`src/rtl/instr_fetch_unit_pkg.sv`:
```
// Shared definitions for the fetch stage and its neighbours (decoder and PC wrappers).
// Holds the fetch FSM encoding and the default datapath widths.
package instr_fetch_unit_pkg;

  localparam int ADDR_W_DFLT  = 16;
  localparam int INSTR_W_DFLT = 16;

  typedef enum logic [1:0] {
    IDLE = 2'd0,
    REQ  = 2'd1,
    WAIT = 2'd2,
    HOLD = 2'd3
  } fetch_state_e;

  // Where the FSM goes once the current fetch is finished or abandoned.
  function automatic fetch_state_e resume_state_f(input logic en);
    return en ? REQ : IDLE;
  endfunction

endpackage

```
`src/rtl/instr_fetch_unit.sv`:
```
// Fetch stage: issues one memory read per PC value, captures the response and hands
// the instruction with its address to the decoder; branch flushes discard in-flight work.
module instr_fetch_unit
  import instr_fetch_unit_pkg::*;
#(
  parameter int ADDR_W  = ADDR_W_DFLT,
  parameter int INSTR_W = INSTR_W_DFLT
) (
  input  logic               clk,
  input  logic               rst,
  input  logic               en,
  input  logic [ADDR_W-1:0]  pc,
  output logic               pc_inc,
  input  logic               flush,
  output logic               mem_req_valid,
  input  logic               mem_req_ready,
  output logic [ADDR_W-1:0]  mem_req_addr,
  input  logic               mem_rsp_valid,
  input  logic [INSTR_W-1:0] mem_rsp_data,
  output logic               ir_valid,
  input  logic               ir_ready,
  output logic [INSTR_W-1:0] ir_data,
  output logic [ADDR_W-1:0]  ir_pc
);

  fetch_state_e      state;
  fetch_state_e      resume_state;
  logic              discard;
  logic [ADDR_W-1:0] fetch_pc;
  logic              req_hs;
  logic              ir_hs;

  // A flush cycle never issues or presents anything: the PC is reloading on this edge.
  assign mem_req_valid = (state == REQ) && !flush;
  assign mem_req_addr  = pc;
  assign req_hs        = mem_req_valid && mem_req_ready;
  assign pc_inc        = req_hs;
  assign ir_valid      = (state == HOLD) && !flush;
  assign ir_hs         = ir_valid && ir_ready;
  assign resume_state  = resume_state_f(en);

  always_ff @(posedge clk or posedge rst) begin
    if (rst) begin
      state    <= IDLE;
      discard  <= 1'b0;
      fetch_pc <= '0;
      ir_data  <= '0;
      ir_pc    <= '0;
    end else begin
      case (state)
        IDLE: begin
          if (en && !flush) state <= REQ;
        end
        REQ: begin
          if (req_hs) begin
            state    <= WAIT;
            fetch_pc <= pc;
            discard  <= 1'b0;
          end else if (!flush && !en) begin
            state <= IDLE;
          end
        end
        WAIT: begin
          // The response to a flushed fetch still arrives and must be swallowed.
          if (mem_rsp_valid) begin
            if (discard || flush) begin
              state <= resume_state;
            end else begin
              ir_data <= mem_rsp_data;
              ir_pc   <= fetch_pc;
              state   <= HOLD;
            end
          end else if (flush) begin
            discard <= 1'b1;
          end
        end
        HOLD: begin
          if (flush || ir_hs) state <= resume_state;
        end
        default: state <= IDLE;
      endcase
    end
  end

endmodule

```
`config.mk`:
```
export PLATFORM = asap7
export DESIGN_NAME = instr_fetch_unit
export DESIGN_NICKNAME = d
export VERILOG_FILES = /design/src/rtl/instr_fetch_unit_pkg.sv /design/src/rtl/instr_fetch_unit.sv
export SDC_FILE = /design/constraint.sdc
export NUM_CORES = 1
export LEC_CHECK = 0
export BUFFER_PORTS_ARGS = -buffer_cell BUFx2_ASAP7_75t_R
export CAP_MARGIN = 20
export CORE_ASPECT_RATIO = 0.5
export CORE_MARGIN = 1
export CORE_UTILIZATION = 52
export CORNER = BC
export CTS_CLUSTER_DIAMETER = 15
export DETAILED_ROUTE_END_ITERATION = 12
export GPL_ROUTABILITY_DRIVEN = 1
export HOLD_SLACK_MARGIN = 2.0
export PLACE_DENSITY_LB_ADDON = 0.25
export SLEW_MARGIN = 20
export SYNTH_ARGS = -nofsm -noshare
export SYNTH_HDL_FRONTEND = slang
export SYNTH_SLANG_ARGS = --single-unit
```
`constraint.sdc`:
```
# times in ps, capacitances in fF
create_clock -name clk -period 160 [get_ports clk]
set_input_delay 32 -clock clk [delete_from_list [all_inputs] [get_ports clk]]
set_output_delay 32 -clock clk [all_outputs]
set_load 10 [all_outputs]
```
### Word level (Yosys, flattened, before mapping)

Index checks and enable logic that the tools add are counted.

* register bits after elaboration: 51
* input port bits: 39
* output and inout port bits: 51
* logic and storage cells: 44

* equal/unequal tests: 10
* mux-type cells: 12
* bitwise operators: 1
* reductions and logical operators: 16

Operators by type and width (number)
* $mux 2: 6
* $ne 2x2->1 const B: 5
* $pmux 2 s4: 1
* $reduce_and 4->1: 2
* $logic_and 1x1->1: 6
* $eq 2x2->1 const B: 2
* $mux 1: 4
* $ne 3x2->1 const B: 1
* $reduce_and 3->1: 1
* $eq 2x1->1 const B: 1
* $logic_not 1->1: 2
* $logic_not 2->1: 1
* $logic_or 1x1->1: 2
* $ne 2x1->1 const B: 1
* $pmux 1 s2: 1
* $reduce_and 2->1: 1
* $reduce_bool 2->1: 1
* $not 1->1: 1

### Logic depth before layout (Yosys ltp)

Gate-level depths: netlist (run 1).

* word-level depth: 6
* depth in mapped cells: 6
* mapped depth without buffers: 4

### Least setup slack after synthesis (run 1)

No wires, ideal clock.

* path type: reg2reg
* start: register state[1]
* end: register fetch_pc[9]
* library setup time: 14.8 ps
* arrival: 154.4 ps
* data required time: 145.2 ps
* path slack: -9.2 ps
* stages on the path, launching flop included: 6
* cells stage by stage: DFFASRHQNx1 -> BUFx6f -> NAND2x2 -> OR3x2 -> INVx1 -> OA21x2

* word-level cells in the longest chain between the ends: 4

Ends and longest elaborated chain
* start: declaration: line instr_fetch_unit.sv:26 `fetch_state_e state;`
* start signal: assignment: line instr_fetch_unit.sv:67 `state <= resume_state;`
* start signal: assignment: line instr_fetch_unit.sv:78 `if (flush || ir_hs) state <= resume_state;`
* $eq 2x1->1: line instr_fetch_unit.sv:34 `assign mem_req_valid = (state == REQ) && !flush;`
* $logic_and 1x1->1: line instr_fetch_unit.sv:34
* $logic_and 1x1->1: line instr_fetch_unit.sv:36 `assign req_hs = mem_req_valid && mem_req_ready;`
* named net pc_inc: line instr_fetch_unit.sv:13 `output logic pc_inc,`
* $reduce_and 2->1 (no line)
* end signal: assignment: line instr_fetch_unit.sv:57 `fetch_pc <= pc;`
* end: declaration: line instr_fetch_unit.sv:29 `logic [ADDR_W-1:0] fetch_pc;`

The timed path passes the listed nets, and every way through them passes these cells.
A chain may end at the register's enable or synchronous reset.

### Worst setup path after layout (run 1)

* start: register state[1]
* end: output pc_inc

* word-level cells in the longest chain between the ends: 3

Ends and longest elaborated chain (line)
* $eq 2x1->1: instr_fetch_unit.sv:34
* $logic_and 1x1->1: instr_fetch_unit.sv:34
* $logic_and 1x1->1: instr_fetch_unit.sv:36
* end: declaration: instr_fetch_unit.sv:13

Every way passes these cells.

==> results of run 1 <==
timing repair:
| action | in CTS | in global routing |
|---|---|---|
| gates resized for setup | 27 | 33 |
| setup endpoints to repair | 15 | 65 |
| setup buffers | 5 | 12 |
| endpoints found under the hold margin | 30 | 1 |
| hold buffers | 30 | 1 |
| pin swaps | 1 | 3 |
| cloned | 0 | 6 |
registers in the layout, indices dropped and copies added (netlist names):
name / cells
ir_data: 16
ir_pc: 16
discard: 1
state: 2
fetch_pc: 16
cell usage in the layout, fill, tap and decap left out, drive strengths merged:
cell       synthesis  layout
AO22               1       1
AO21              21      21
OR2                1       1
AOI21             15      15
AO221              1       1
NAND2             17      17
BUF               30     164
OAI21              1       1
NOR2               3       3
DFFASRHQN         51      51
INV               41      41
OA21              34      34
TIEHI              1      51
AND2               3       3
AND3              16      16
AO33               1       1
OR3                2       2
AO32               2       2
per-layer routing:
layer / vias to the layer above / track usage [%] / share of wire, %
M7: - / 0 / 0
M6: 0 / 0 / 0
M5: 0 / 3.631 / 5.8
M4: 62 / 4.020 / 13
M3: 251 / 17.77 / 49
M2: 1527 / 17.77 / 32
M1: 1069 / - / -
final cells by class:
cell class,instances,area [µm²]
clock buffers,8,0.9331
inverters,41,1.837
well taps,42,1.225
repair buffers,156,14.20
flip-flops and latches,51,19.33
fillers,301,14.24
multi-input cells,118,11.82
tie cells,51,2.231
cell families after synthesis:
kind of cell / count (synthesis) / synth area share [%]
flops: 51 / 54.79
other cells: 1 / 0.1240
buf+inv: 71 / 12.07
simple gates: 42 / 10.83
compound gates: 76 / 22.19
worst max-delay path by stage:
stage | depth (start not counted) | endpoint | slack [ps]
floorplan | 6 | fetch_pc[10] | 6
global placement | 5 | ir_data[8] | 7
detailed placement | 5 | ir_data[2] | 5
CTS | 4 | pc_inc | -30
global route | 4 | pc_inc | -34
finish | 4 | pc_inc | -29
metrics by stage:
step	cells	total power [mW]	hold WS [ps]
global route	467	2.147	4.772
floorplan	291	1.483	36.88
CTS	448	2.003	2.151
detailed placement	405	1.654	39.53
global placement	405	1.641	39.23
finish	467	2.096	6.931
report_power, final:
part | switching, mW | total (mW) | internal [mW]
Combinational | 0.580 | 1.06 | 0.479
Sequential | 0.0954 | 0.749 | 0.653
Clock | 0.149 | 0.289 | 0.139
tightest hold or removal path: stages:
cell	delay, ps
BUFx2	10
INVx1	7
BUFx6f	23
==> flow_summary_export.csv, run 1 <==
group,metric,value,unit
status,outcome,"complete, but fails checks",
status,violations,"setup timing",
drt,routed-wl-m3,397,µm
timing,fmax,5.301,GHz
timing,tightest_slew,75.11,ps
clock_tree,cts_tree,"done",
timing,hold_viol_final,0,
timing,fin_crit,188.6,ps
clock_tree,cts_made_buffers,5,
global_routing,grt_pass1_vias,2619,
drt,via_per_inst,6.229,
timing,fin_ws,-28.65,ps
synth,ys_types,24,
synth,syn_area_per_cell,0.1464,µm²
drt,route.m4.wl,108,µm
setup_path,rr_worst_depth,7,
setup_path,rrSetupSlack,-17,ps
drt,drc,0,
setup_path,crit_path_cell_trace,"NAND2x2 -> OR3x2 -> INVx2 -> BUFx6f",
setup_path,max_stage_delay,53,ps
setup_path,startpoint,"state[1]",
drt,via_count,2909,
setup_path,cp.arrival,157,ps
timing,slew_headroom,76.53,%
pwr,power_density,40640,mW/mm²
layout,layout.nets,463,
layout,drive_above_1_share,49.41,%
die,die_area,106.8,µm²
setup_path,crit_buf_inv,2,
setup_path,reg2reg_from,"state[1]",
synth,async_flop_share,100.0,%
clock_tree,clk_pin_slew,20,ps
setup_path,start_kind,"register",
synth,synthTopCellsByCount,"DFFASRHQNx1 (51), INVx1 (41), OA21x2 (34), BUFx2 (23), AO21x1 (21)",
clock_tree,insertion_delay,44,ps
setup_path,path_delay_family,"flip-flops",
die,die_x,13.65,µm
placed_design,place_ws,4.881,ps
layout,n_antenna_cell,0,
synth,synth_most_common_cell,"DFFASRHQNx1",
min_path,min_path_type,"in2async",
clock_tree,cts_sinks,51,
setup_path,timing.rr.end,"ir_data[10]",
drt,wl,811,µm
die,std_cell_rows,21,
drt,drt_pre_antenna_iters,4,
placed_design,gp_congestion,0.5351,
placed_design,placed_cell_area,44.22,µm²
timing,rsz0062_at_grt,"true",
timing,setup_viol,47,
pwr,peakVddDrop,14.76,mV
synth,synth_top_flop_cell,"DFFASRHQNx1",
setup_path,endpoint_kind,"output pin",
timing,setup_tns,-510.6,ps
synth,yosys_warnings,1,
synth,ys_seq_elements,51,
timing,drv_slew,0,
clock_tree,clockBufferDepth,2,
synth,ys_seq_area_share,54.79,%
clock_tree,root_buffer,"BUFx4",
die,die_h,7.825,µm
global_routing,grt.total_usage,8.731,%
synth,synth_top_cell_area_share,54.79,%
synth,yosys.area.top_type,"DFFASRHQNx1",
pwr,power.leakage,32.62,nW
global_routing,grt_max_degree,52,
layout,fin_util,78.36,%
global_routing,overflow,0,
drt,drt_iter0_drc,89,
drt,ant_nets,0,
setup_path,required,128,ps
drt,wl_m2,257,µm
synth,syn_inst,241,
setup_path,slowest_stage,"DFFASRHQNx1",
synth,synthTopCellsByArea,"DFFASRHQNx1 (55%), OA21x2 (9.8%), AO21x1 (5.2%)",
global_routing,grt_pass1_wl,1.165,mm
setup_path,cp_max_fo,2,
placed_design,dp_hpwl,512.5,µm
die,initial_utilization,53.60,%
die,pin_count,90,
run,cap_violations,0,
timing,post-route-period-util,117.9,%
placed_design,port_buffers,89,
timing,finClkSkew,2.656,ps
layout,syn_to_final_growth,46.20,%
clock_tree,h-tree-depth,2,
die,core,65.83,µm²
synth,netlist_area,35.28,µm²
layout,fin_area,51.58,µm²
drt,detail_route.wl_per_cell,1.737,µm
setup_path,crit_type,"reg2out",
No activity file was read; power rests on OpenSTA's default activity.
==> run 2, diff against run 1 <==
--- a/config.mk
+++ b/config.mk
@@ -7,7 +7,6 @@
 export LEC_CHECK = 0
 export BUFFER_PORTS_ARGS = -buffer_cell BUFx2_ASAP7_75t_R
 export CAP_MARGIN = 20
-export CORE_ASPECT_RATIO = 0.5
 export CORE_MARGIN = 1
 export CORE_UTILIZATION = 52
 export CORNER = BC
==> run 2 against run 1 <==
The flow still finishes with violations (setup timing). Sequential power about the same. Cell count up 6.9%. Clock power down 27%. First-iteration DRC count down 55%. Sequential share of layout area down 0.60 points. Via count down 0.17%. Clock skew up 1.9 ps. Hold slack worse by 1.1 ps. Utilization up 0.50 points. Cell area up 1.6%. Clock-buffer cell count down 2. Largest power group unchanged.
==> flow_summary_export.csv, run 2 (synthesis results as in run 1) <==
group,metric,value,unit
status,outcome,"complete, but fails checks",
status,violations,"setup timing",
layout,multi_input_area,11.93,µm²
timing,post-route-period-util,119.5,%
pwr,pwr-share-clk,10.4,%
drt,drt_iter0_drc,40,
drt,drt_pre_antenna_iters,4,
min_path,min_path_type,"in2async",
layout,layout.nets,477,
drt,route.m4.wl,86,µm
layout,syn_to_final_growth,48.59,%
clock_tree,cts_made_buffers,5,
drt,routed-wl-m3,415,µm
drt,wl,797,µm
clock_tree,clockBufferDepth,2,
pwr,pwr-share-comb,53.1,%
run,cap_violations,0,
layout,ff_latch_area,19.33,µm²
setup_path,reg2reg_from,"state[0]",
clock_tree,clk_pin_slew,34,ps
timing,hold_viol_final,0,
timing,tightest_slew,70.86,ps
setup_path,required,128,ps
die,core,66.48,µm²
pwr,p_sw,0.8337,mW
pwr,power.leakage,32.66,nW
die,pin_count,90,
global_routing,overflow,0,
placed_design,dp_hpwl,515.9,µm
pwr,power_frac_seq,36.5,%
timing,fin_ws,-31.24,ps
drt,via_count,2904,
clock_tree,insertion_delay,42,ps
drt,via_per_inst,5.820,
drt,wl_m2,252,µm
global_routing,grt_max_degree,52,
clock_tree,cts_tree,"done",
pwr,power_density,38980,mW/mm²
drt,dr.max_layer_used,"M5",
layout,nFillCells,318,
layout,final_cell_mix,"BUFx2 (98), BUFx3 (62), DFFASRHQNx1 (51), TIEHIx1 (51), INVx1 (39)",
die,die_area,104.8,µm²
clock_tree,h-tree-depth,2,
setup_path,endpoint_kind,"output pin",
drt,detail_route.wl_per_cell,1.597,µm
clock_tree,root_buffer,"BUFx2",
setup_path,cp_max_fo,3,
timing,rsz0062_at_grt,"true",
setup_path,rr_worst_depth,7,
die,std_cell_rows,30,
timing,finClkSkew,4.546,ps
layout,drive_above_1_share,51.25,%
clock_tree,cts_sinks,51,
timing,fmax,5.229,GHz
layout,final_common_cell,"BUFx2",
setup_path,start_kind,"register",
pwr,swShare,40.79,%
timing,fin_crit,191.2,ps
pwr,peakVddDrop,8.685,mV
layout,fin_util,78.86,%
timing,drv_slew,0,
setup_path,rrSetupSlack,-17,ps
global_routing,grt_pass1_vias,2666,
global_routing,grt.total_usage,8.869,%
die,die_h,10.24,µm
setup_path,cp.arrival,159,ps
timing,setup_viol,52,
placed_design,gp_congestion,0.5043,
pwr,p_int,1.210,mW
timing,slew_headroom,77.86,%
die,initial_utilization,53.07,%
drt,drc,0,
setup_path,crit_type,"reg2out",
drt,ant_nets,0,
global_routing,grt_pass1_wl,1.181,mm
die,die_x,10.24,µm
timing,setup_tns,-474.0,ps
setup_path,timing.rr.end,"ir_data[11]",
placed_design,port_buffers,89,
layout,n_antenna_cell,0,
layout,top_regs,"fetch_pc (16), ir_data (16), ir_pc (16)",
run 2: cell count changes in the layout (fill, tap and decap cells not counted), moves of 2 or more:
cell and change:
BUFx8 -2, BUFx12f -5, BUFx4 -5, BUFx6f +2, BUFx3 +25, BUFx2 -3
run 2: worst max-delay path by stage:
stage	startpoint	end	slack, ps
global placement	state[0]	ir_valid	6
finish	state[1]	pc_inc	-31
global route	state[1]	pc_inc	-37
floorplan	state[1]	fetch_pc[10]	6
detailed placement	state[1]	ir_valid	5
CTS	state[0]	pc_inc	-31
run 2: power groups by stage:
stage / logic [mW] / registers, mW / clock network, mW
6_report: 1.09 / 0.747 / 0.212
5_1_grt: 1.12 / 0.755 / 0.225
4_1_cts: 0.985 / 0.745 / 0.214
3_5_place_dp: 0.886 / 0.767 / 0
3_3_place_gp: 0.879 / 0.765 / 0
2_1_floorplan: 0.721 / 0.762 / 0
run 2: stage by stage:
step | cell area [µm²] | hold WS, ps | worst slack, ps | instances | total power [mW]
3_3_place_gp | 44.78 | 39.22 | 6.328 | 424 | 1.643
5_1_grt | 52.43 | 4.168 | -37.20 | 499 | 2.101
6_report | 52.43 | 5.867 | -31.24 | 499 | 2.044
2_1_floorplan | 37.49 | 36.88 | 5.732 | 291 | 1.483
4_1_cts | 48.90 | 2.294 | -31.29 | 469 | 1.944
3_5_place_dp | 44.78 | 39.32 | 5.143 | 424 | 1.653
run 2: what timing repair did:
item                                    4_1_cts  5_1_grt
endpoints found under the hold margin        21       10
resized for setup                            16       45
cloned                                        0        7
endpoints found under the setup margin       21       81
hold buffers                                 21       10
setup buffers                                16       13
pin swaps                                     2        8
run 2: worst max-delay path, cell delays in order, from the launching register on:
cell,delay (ps)
DFFASRHQNx1,56
NAND2x2,9
OR3x2,27
INVx2,8
BUFx6f,16
run 2: layout make-up:
class | count | area share [%]
well taps | 60 | 3.337
flip-flops and latches | 51 | 36.87
clock inverters | 2 | 0.2781
tie cells | 51 | 4.255
multi-input cells | 118 | 22.75
repair buffers | 170 | 28.20
clock buffers | 6 | 0.8343
inverters | 41 | 3.476
run 2: layer usage:
metal,up-vias,GRT usage (%)
M1,1097,-
M7,-,0
M2,1537,17.97
M5,0,3.545
M3,218,18.52
M6,0,0
M4,52,3.405
